File: src/rtl/pong_pkg.sv
// rtl/pong_pkg.sv - shared phase encoding, field widths and LFSR constants for the pong blocks
package pong_pkg;

    localparam int SCORE_W = 4;
    localparam int SPEED_W = 5;
    localparam int LFSR_W  = 5;

    // x^5 + x^3 + 1: feedback taps on bits 4 and 2 of a left-shifting register
    localparam logic [LFSR_W-1:0] LFSR_TAPS = 5'b10100;
    localparam logic [LFSR_W-1:0] LFSR_SEED = 5'b00001;

    typedef enum logic [2:0] {
        PH_IDLE     = 3'd0,
        PH_SERVE    = 3'd1,
        PH_PLAY     = 3'd2,
        PH_POINT    = 3'd3,
        PH_GAMEOVER = 3'd4
    } phase_e;

    function automatic logic [LFSR_W-1:0] lfsr_next(input logic [LFSR_W-1:0] s);
        return {s[LFSR_W-2:0], ^(s & LFSR_TAPS)};
    endfunction

endpackage

File: src/rtl/pong_game_ctrl_if.sv
// rtl/pong_game_ctrl_if.sv - control/event link between the game sequencer and the ball engine
interface pong_game_ctrl_if;
    import pong_pkg::*;

    logic                       ball_reset;
    logic signed [SPEED_W-1:0]  speed;
    logic [LFSR_W-1:0]          entropy;
    logic                       out_left;
    logic                       out_right;

    modport master (output ball_reset, output speed, output entropy,
                    input  out_left, input out_right);
    modport slave  (input  ball_reset, input speed, input entropy,
                    output out_left, output out_right);
endinterface

File: src/rtl/lfsr5.sv
// rtl/lfsr5.sv - free-running 5-bit Fibonacci LFSR with synchronous seed on reset
module lfsr5
    import pong_pkg::*;
(
    input  logic              clk,
    input  logic              reset,
    output logic [LFSR_W-1:0] state
);

    // Step every cycle; the seed is nonzero so the all-zero lockup state is never entered
    always_ff @(posedge clk) begin
        if (reset) state <= LFSR_SEED;
        else       state <= lfsr_next(state);
    end

endmodule

File: src/rtl/pong_game_ctrl.sv
// rtl/pong_game_ctrl.sv - match sequencer: serve/rally/point/game-over phases, scoring and speed ramp
module pong_game_ctrl
    import pong_pkg::*;
#(
    parameter int WIN_SCORE   = 9,
    parameter int SERVE_TICKS = 2000,
    parameter int POINT_TICKS = 1000,
    parameter int SPEED_INIT  = 4,
    parameter int SPEED_MAX   = 15,
    parameter int RAMP_TICKS  = 4000
) (
    input  logic                clk,
    input  logic                reset,
    input  logic                start,
    pong_game_ctrl_if.master    ball,
    output logic [SCORE_W-1:0]  lscore,
    output logic [SCORE_W-1:0]  rscore,
    output logic                game_over,
    output logic                winner,
    output logic [2:0]          phase
);

    localparam int T_MAX0 = (SERVE_TICKS > POINT_TICKS) ? SERVE_TICKS : POINT_TICKS;
    localparam int T_MAX  = (T_MAX0 > RAMP_TICKS) ? T_MAX0 : RAMP_TICKS;
    localparam int TW     = $clog2(T_MAX + 1);

    localparam logic [TW-1:0] SERVE_LAST = TW'(SERVE_TICKS - 1);
    localparam logic [TW-1:0] POINT_LAST = TW'(POINT_TICKS - 1);
    localparam logic [TW-1:0] RAMP_LAST  = TW'(RAMP_TICKS - 1);

    localparam logic signed [SPEED_W-1:0] SPD_INIT = SPEED_W'(SPEED_INIT);
    localparam logic signed [SPEED_W-1:0] SPD_MAX  = SPEED_W'(SPEED_MAX);
    localparam logic [SCORE_W-1:0]        SCORE_WIN = SCORE_W'(WIN_SCORE);
    localparam logic [SCORE_W-1:0]        SCORE_SAT = '1;

    phase_e                     state, state_n;
    logic [TW-1:0]              timer, timer_n;
    logic signed [SPEED_W-1:0]  speed_q, speed_n;
    logic [SCORE_W-1:0]         lscore_n, rscore_n;
    logic [SCORE_W-1:0]         lscore_inc, rscore_inc;
    logic                       game_over_n, winner_n;
    logic                       start_q, start_rise;
    logic                       ball_reset_q;
    logic [LFSR_W-1:0]          lfsr_q;

    assign start_rise = start & ~start_q;
    assign lscore_inc = (lscore == SCORE_SAT) ? SCORE_SAT : lscore + SCORE_W'(1);
    assign rscore_inc = (rscore == SCORE_SAT) ? SCORE_SAT : rscore + SCORE_W'(1);

    lfsr5 u_lfsr (
        .clk   (clk),
        .reset (reset),
        .state (lfsr_q)
    );

    assign ball.entropy    = lfsr_q;
    assign ball.speed      = speed_q;
    assign ball.ball_reset = ball_reset_q;
    assign phase           = state;

    // State and datapath registers; ball_reset trails the phase by one cycle
    always_ff @(posedge clk) begin
        if (reset) begin
            state        <= PH_IDLE;
            timer        <= '0;
            speed_q      <= '0;
            lscore       <= '0;
            rscore       <= '0;
            game_over    <= 1'b0;
            winner       <= 1'b0;
            start_q      <= 1'b0;
            ball_reset_q <= 1'b1;
        end else begin
            state        <= state_n;
            timer        <= timer_n;
            speed_q      <= speed_n;
            lscore       <= lscore_n;
            rscore       <= rscore_n;
            game_over    <= game_over_n;
            winner       <= winner_n;
            start_q      <= start;
            ball_reset_q <= (state != PH_PLAY);
        end
    end

    // Phase sequencing, scoring, timer and speed ramp
    always_comb begin
        state_n     = state;
        timer_n     = timer;
        speed_n     = speed_q;
        lscore_n    = lscore;
        rscore_n    = rscore;
        game_over_n = game_over;
        winner_n    = winner;
        case (state)
            PH_IDLE, PH_GAMEOVER: begin
                if (start_rise) begin
                    state_n     = PH_SERVE;
                    timer_n     = '0;
                    speed_n     = SPD_INIT;
                    lscore_n    = '0;
                    rscore_n    = '0;
                    game_over_n = 1'b0;
                end
            end
            PH_SERVE: begin
                if (timer == SERVE_LAST) begin
                    state_n = PH_PLAY;
                    timer_n = '0;
                end else begin
                    timer_n = timer + TW'(1);
                end
            end
            PH_PLAY: begin
                // A simultaneous double exit is credited to the right player
                if (ball.out_left) begin
                    rscore_n = rscore_inc;
                    if (rscore_inc == SCORE_WIN) begin
                        state_n     = PH_GAMEOVER;
                        game_over_n = 1'b1;
                        winner_n    = 1'b1;
                    end else begin
                        state_n = PH_POINT;
                        timer_n = '0;
                    end
                end else if (ball.out_right) begin
                    lscore_n = lscore_inc;
                    if (lscore_inc == SCORE_WIN) begin
                        state_n     = PH_GAMEOVER;
                        game_over_n = 1'b1;
                        winner_n    = 1'b0;
                    end else begin
                        state_n = PH_POINT;
                        timer_n = '0;
                    end
                end else if (timer == RAMP_LAST) begin
                    timer_n = '0;
                    speed_n = (speed_q >= SPD_MAX) ? SPD_MAX : speed_q + SPEED_W'(1);
                end else begin
                    timer_n = timer + TW'(1);
                end
            end
            PH_POINT: begin
                if (timer == POINT_LAST) begin
                    state_n = PH_SERVE;
                    timer_n = '0;
                    speed_n = SPD_INIT;
                end else begin
                    timer_n = timer + TW'(1);
                end
            end
            default: state_n = PH_IDLE;
        endcase
    end

endmodule

File: src/flat_wrapper.sv
// flat-port wrapper written by rule: the top's interface ports become plain ports
module pong_game_ctrl_flat import pong_pkg::*;
#(
    parameter int WIN_SCORE   = 9,
    parameter int SERVE_TICKS = 2000,
    parameter int POINT_TICKS = 1000,
    parameter int SPEED_INIT  = 4,
    parameter int SPEED_MAX   = 15,
    parameter int RAMP_TICKS  = 4000
)
  (clk, reset, start, lscore, rscore, game_over, winner, phase, ball_ball_reset, ball_speed, ball_entropy, ball_out_left, ball_out_right);
  pong_game_ctrl_if ball_i ();
  input  logic clk;
  input  logic reset;
  input  logic start;
  output logic [SCORE_W-1:0] lscore;
  output logic [SCORE_W-1:0] rscore;
  output logic game_over;
  output logic winner;
  output logic [2:0] phase;
  output wire logic [$bits(ball_i.ball_reset)-1:0] ball_ball_reset;
  output wire logic [$bits(ball_i.speed)-1:0] ball_speed;
  output wire logic [$bits(ball_i.entropy)-1:0] ball_entropy;
  input wire logic [$bits(ball_i.out_left)-1:0] ball_out_left;
  input wire logic [$bits(ball_i.out_right)-1:0] ball_out_right;
  assign ball_ball_reset = ball_i.ball_reset;
  assign ball_speed = ball_i.speed;
  assign ball_entropy = ball_i.entropy;
  assign ball_i.out_left = ball_out_left;
  assign ball_i.out_right = ball_out_right;
  pong_game_ctrl #(.WIN_SCORE(WIN_SCORE), .SERVE_TICKS(SERVE_TICKS), .POINT_TICKS(POINT_TICKS), .SPEED_INIT(SPEED_INIT), .SPEED_MAX(SPEED_MAX), .RAMP_TICKS(RAMP_TICKS)) u_core (.clk(clk), .reset(reset), .start(start), .ball(ball_i), .lscore(lscore), .rscore(rscore), .game_over(game_over), .winner(winner), .phase(phase));
endmodule
File: config.mk
export PLATFORM = asap7
export DESIGN_NAME = pong_game_ctrl_flat
export DESIGN_NICKNAME = d
export VERILOG_FILES = /design/src/rtl/pong_pkg.sv /design/src/rtl/pong_game_ctrl_if.sv /design/src/rtl/lfsr5.sv /design/src/rtl/pong_game_ctrl.sv /design/src/flat_wrapper.sv
export SDC_FILE = /design/constraint.sdc
export NUM_CORES = 1
export LEC_CHECK = 0
export BUFFER_PORTS_ARGS = -buffer_cell BUFx2_ASAP7_75t_R
export CORE_AREA = 1.5 1.5 7.8 9.6
export CORNER = WC
export DETAILED_ROUTE_END_ITERATION = 8
export DIE_AREA = 0 0 9.3 11.1
export PLACE_DENSITY = 0.82
export SLEW_MARGIN = 15
export SYNTH_ARGS = -nofsm -noshare
export SYNTH_HDL_FRONTEND = slang
export SYNTH_SLANG_ARGS = --single-unit
File: constraint.sdc
# times in ps, capacitances in fF
create_clock -name clk -period 1069 [get_ports clk]
set_input_delay 320.7 -clock clk [delete_from_list [all_inputs] [get_ports clk]]
set_output_delay 320.7 -clock clk [all_outputs]
set_load 3 [all_outputs]
Word level (Yosys, flattened, before mapping)
Index checks and enable logic that the tools add are counted.
Word-level totals
  flip-flop bits (word level): 37
  bits in latches: 0
  bits in writable memories: 0
  ROM bits: 0
  input port bits: 5
  output and inout bits: 24
  word-level logic and storage cells: 99
  memories: 0
Operators by class
  $add $sub $neg: 4
  multiply operators: 0
  divide/modulo/power cells: 0
  $lt $le $gt $ge: 1
  equality and inequality tests: 26
  shift operators: 0
  mux-type cells: 41
  bitwise logic cells: 2
  reduce and logical (&&, ||, !) cells: 15
Operators by type and width (number)
  12-bit two-way mux: 8
  12-bit case mux with 4 select lines: 1
  5-bit two-way mux: 6
  4-bit two-way mux: 6
  3-bit two-way mux: 7
  4-bit equality test, second input constant: 4
  4-bit case mux with 2 select lines: 2
  4-bit AND reduction: 4
  5-bit case mux with 3 select lines: 1
  12-bit by 1-bit adder with 12-bit output, second input constant: 1
  12-bit by 10-bit equality test with 1-bit output, second input constant: 1
  12-bit by 11-bit equality test with 1-bit output, second input constant: 1
  12-bit equality test, second input constant: 1
  3-bit case mux with 4 select lines: 1
  2-bit by 1-bit != test with 1-bit output, second input constant: 5
  3-bit by 2-bit != test with 1-bit output, second input constant: 3
  4-bit by 1-bit adder with 4-bit output, second input constant: 2
  1-bit two-way mux: 8
  2-bit != test, second input constant: 4
  3-bit by 2-bit equality test with 1-bit output, second input constant: 2
  3-bit != test, second input constant: 2
  6-bit AND reduction: 1
  2-bit nonzero test: 3
  5-bit by 2-bit adder with 5-bit output, second input constant: 1
  14 further kinds: 14

Logic depth before layout (Yosys ltp)
  depth in word-level cells: 7
  gate-level depth with buffers: 9
  mapped depth without buffers: 6

Hierarchy
Synthesis repeated with hierarchy kept, for this count alone.
Unflattened totals
  cells, all modules: 222
  area total of the unflattened synthesis: 27.527 sq um
By module, submodules not included
  pong_game_ctrl: times used 1, cells each 206, area an instance 25.238 sq um, seq. area each 9.331 sq um
  lfsr5: times used 1, cells each 16, area an instance 2.289 sq um, seq. area each 1.458 sq um

Worst setup path before layout
Ideal clock, no wire load.
  path type: input-to-reg
  from: in start
  to: reg u_core.timer[11]
  library setup time: 28.1 ps
  arrival time: 663.1 ps
  data required time: 1040.9 ps
  path slack: 377.8 ps
  stages: 8
  buffers on the path: 2
  cell sequence: AND4x1 -> BUFx2 -> AOI21x1 -> BUFx2 -> OR5x1 -> AO21x1 -> XOR2x2 -> AND2x2
On the way
  word-level cells in the longest chain between the ends: 3
RTL lines
  start: declaration: line flat_wrapper.sv:15  | input logic start;
  1-bit bitwise AND: line pong_game_ctrl.sv:46  | assign start_rise = start & ~start_q;
  2-bit by 1-bit != test with 1-bit output (no line)
  4-bit AND reduction (no line)
  end signal: assignment: line pong_game_ctrl.sv:75  | timer <= timer_n;
  end: declaration: line pong_game_ctrl.sv:37  | logic [TW-1:0] timer, timer_n;
Every way passes these cells.
A chain may end at the register's enable or synchronous reset.

Worst setup path after layout
  from: in start
  to: reg u_core.timer[8]
The elaborated chain is that of the path after synthesis.

==> run metrics <==
Final Slew Violations 0; post-synthesis simple-gate area fraction 28.3%; worst setup margin 407 ps; final worst-path cycle share 61.9%; share of layout cells above drive strength 1 27.1%; crit path DAT 721 ps; VDD IR max 0.931 mV; top cells by area, synth DFFHQNx1 38%, AO21x1 6.1%, INVx1 5.5%; setup TNS 0 ps; Fmax achieved 1510 MHz; Die Ht 11.1 um; Seq cells post-synth 37; Final min period 662 ps; Place WS 323 ps; largest family of logic cells by synthesized area simple AND/OR/NAND/NOR gates; vias in the first global route 1940; Setup Crit Path Kind in -> reg; GRT Resource Usage Total 6.08%; gpl congestion 0.545; Final setup viols 0; Worst path slowest cell AND4x1; Slew HR 50.9%; flop2flop setup slack 521 ps; PortBufs 28; largest fanout on the critical path 11; Hold Crit Endpoint u_core.game_over; Adder-Cell Fraction of Synth Area 0%; post-synth top area cell DFFHQNx1; Worst Hold Depth 1; first-pass GRT wire length 833 um; WL per Instance 1.61 um; Final Non-Filler Cells 313; post-route ant nets 0; Pint 58.8 uW; RSZ-0062 raised after global routing no; clock share of power 34.5%; Leakage 402 nW; Netlist Area Pre-Place 28.8 um2; nets 259; Mapped Cells 235; DRC Markers 0; xor/xnor share of the synthesized area 3.90%; GRT overflow 0; post-synth top area share 37.5%; status finished, final reports clean; Area Growth Syn to Fin 13.1%; cell row count 29; reported max-cap violation count 0; placed cells 305; reg2reg end u_core.timer[6]; syn_nets 240; Synth cell types 25; WL final 504 um; total power 82.8 uW; die width 9.30 um; Synth Flop Type DFFHQNx1; switching part of the total 28.4%; combinational power share 21.1%; worst skew pair latency 81 ps; DR vias/cell 6.50; clock-pin slew on the worst setup and hold paths 53 ps; drt first pass iters 2; pwr dens 2540 nW/um2; Reg2Reg Launch Point u_core.phase[1]; I/O pins 29; CTS tree built; Clock Sinks 37; Final Skew 9.26 ps; HP Class reg -> reg; Clock Tree Root BUFx2; htree depth 2; critical path required time 1128 ps; setup repair bufs after CTS 0; post-CTS resize count 0; Switch Pwr 23.5 uW; compound-gate portion of the synthesized area 20.8%; Final Hold Fails 0; Ant. Diodes 0; post-DP HPWL 377 um; asr flop ratio synth 0%; DR iter-0 viols 55; register area share after synthesis 37.5%; largest net degree at the start of global routing 15; Die Footprint 103 um2; slowest stage delay, CP 96 ps; vias post-DR 2034; clk buf depth 2; Synth Warn # 1; core area 49.0 um2; CP bufs+invs 1; top-count cell post-synth DFFHQNx1; HP Start u_core.game_over; worst-path cell chain BUFx2 > AND4x1 > AOI21x1 > OR5x1 > AO21x1 > XOR2x2 > AND2x2; Hold Buf Count CTS 0; Worst-Margin Slew 157 ps; most frequent cells after synthesis 37 x DFFHQNx1, 36 x INVx1, 20 x AO21x1, 16 x BUFx2, 14 x NAND2x1; Startpoint Class primary input; CP top delay family simple AND/OR/NAND/NOR gates; Num CTS Buffers 5; CP Capture Type register; Initial Util 58.6%; Avg Inst Size Synth 0.122 um2; Reg power frac 44.5%; Worst Reg-to-Reg Cells 6
[layout make-up]
| class | count | area [um2] |
|---|---|---|
| inverters | 36 | 1.57 |
| well taps | 58 | 1.69 |
| clock buffers | 8 | 1.21 |
| multi-input cells | 146 | 15.2 |
| fillers | 289 | 16.5 |
| flip-flops and latches | 37 | 10.8 |
| repair buffers | 28 | 2.04 |
[flip-flops by register name (all words and copies together), names as in the netlist]
signal                  count
u_core.winner               1
u_core.u_lfsr.state         5
u_core.ball.speed           5
u_core.game_over            1
u_core.timer               12
u_core.rscore               4
u_core.lscore               4
u_core.start_q              1
u_core.ball.ball_reset      1
u_core.phase                3
[kinds of logic (layout without fill, tap and decap cells)]
group,count (synthesis),count (layout)
and+or+nand+nor,86,86
AOI/OAI and AO/OA,53,53
DFF,37,37
xor gates and xnor gates,7,7
buffers and inverters,52,72
[cells in the final DEF (no fill, tap or decap), types with 10 or more instances in the layout]
cell type,instances
AND3x1,13
OR4x1,10
BUFx2,33
AND2x2,10
NAND2x1,14
INVx1,36
NOR2x1,12
DFFHQNx1,37
AO21x1,20
[power by group through the flow]
stage	Sequential (mW)	Combinational (mW)	Clock (mW)
after floorplan	0.0376	0.0161	0
after global placement	0.0382	0.0173	0
after detailed placement	0.0382	0.0175	0
after CTS	0.0368	0.0175	0.0287
after global routing	0.0370	0.0183	0.0298
final	0.0368	0.0175	0.0285
[routing by layer]
metal | vias to the layer above | wire length [um] | GRT usage [%]
M7 | - | 0 | 0
M6 | 0 | 0 | 0
M5 | 0 | 16 | 2.02
M4 | 22 | 36 | 1.96
M3 | 95 | 261 | 13.3
M2 | 1076 | 188 | 12.0
M1 | 841 | - | -
[stage by stage]
stage / hold WS, ps / instance area (um2) / utilization [%]
floorplan: 75.6 / 28.8 / -
global placement: 81.0 / 31.3 / 63.9
CTS: 80.9 / 32.5 / 66.3
finish: 79.6 / 32.5 / 66.3
global route: 83.4 / 32.5 / 66.3
detailed placement: 81.2 / 31.3 / 63.9
[worst max-delay path by stage]
stage | slack [ps] | startpoint | end | cells after the start
global route | 401 | u_core.phase[1] | phase[1] | 2
finish | 407 | start | u_core.timer[8] | 7
detailed placement | 323 | start | u_core.timer[8] | 7
global placement | 328 | start | u_core.timer[8] | 7
floorplan | 378 | start | u_core.timer[11] | 8
CTS | 411 | start | u_core.timer[8] | 7
(Power assumes the default switching activity.)
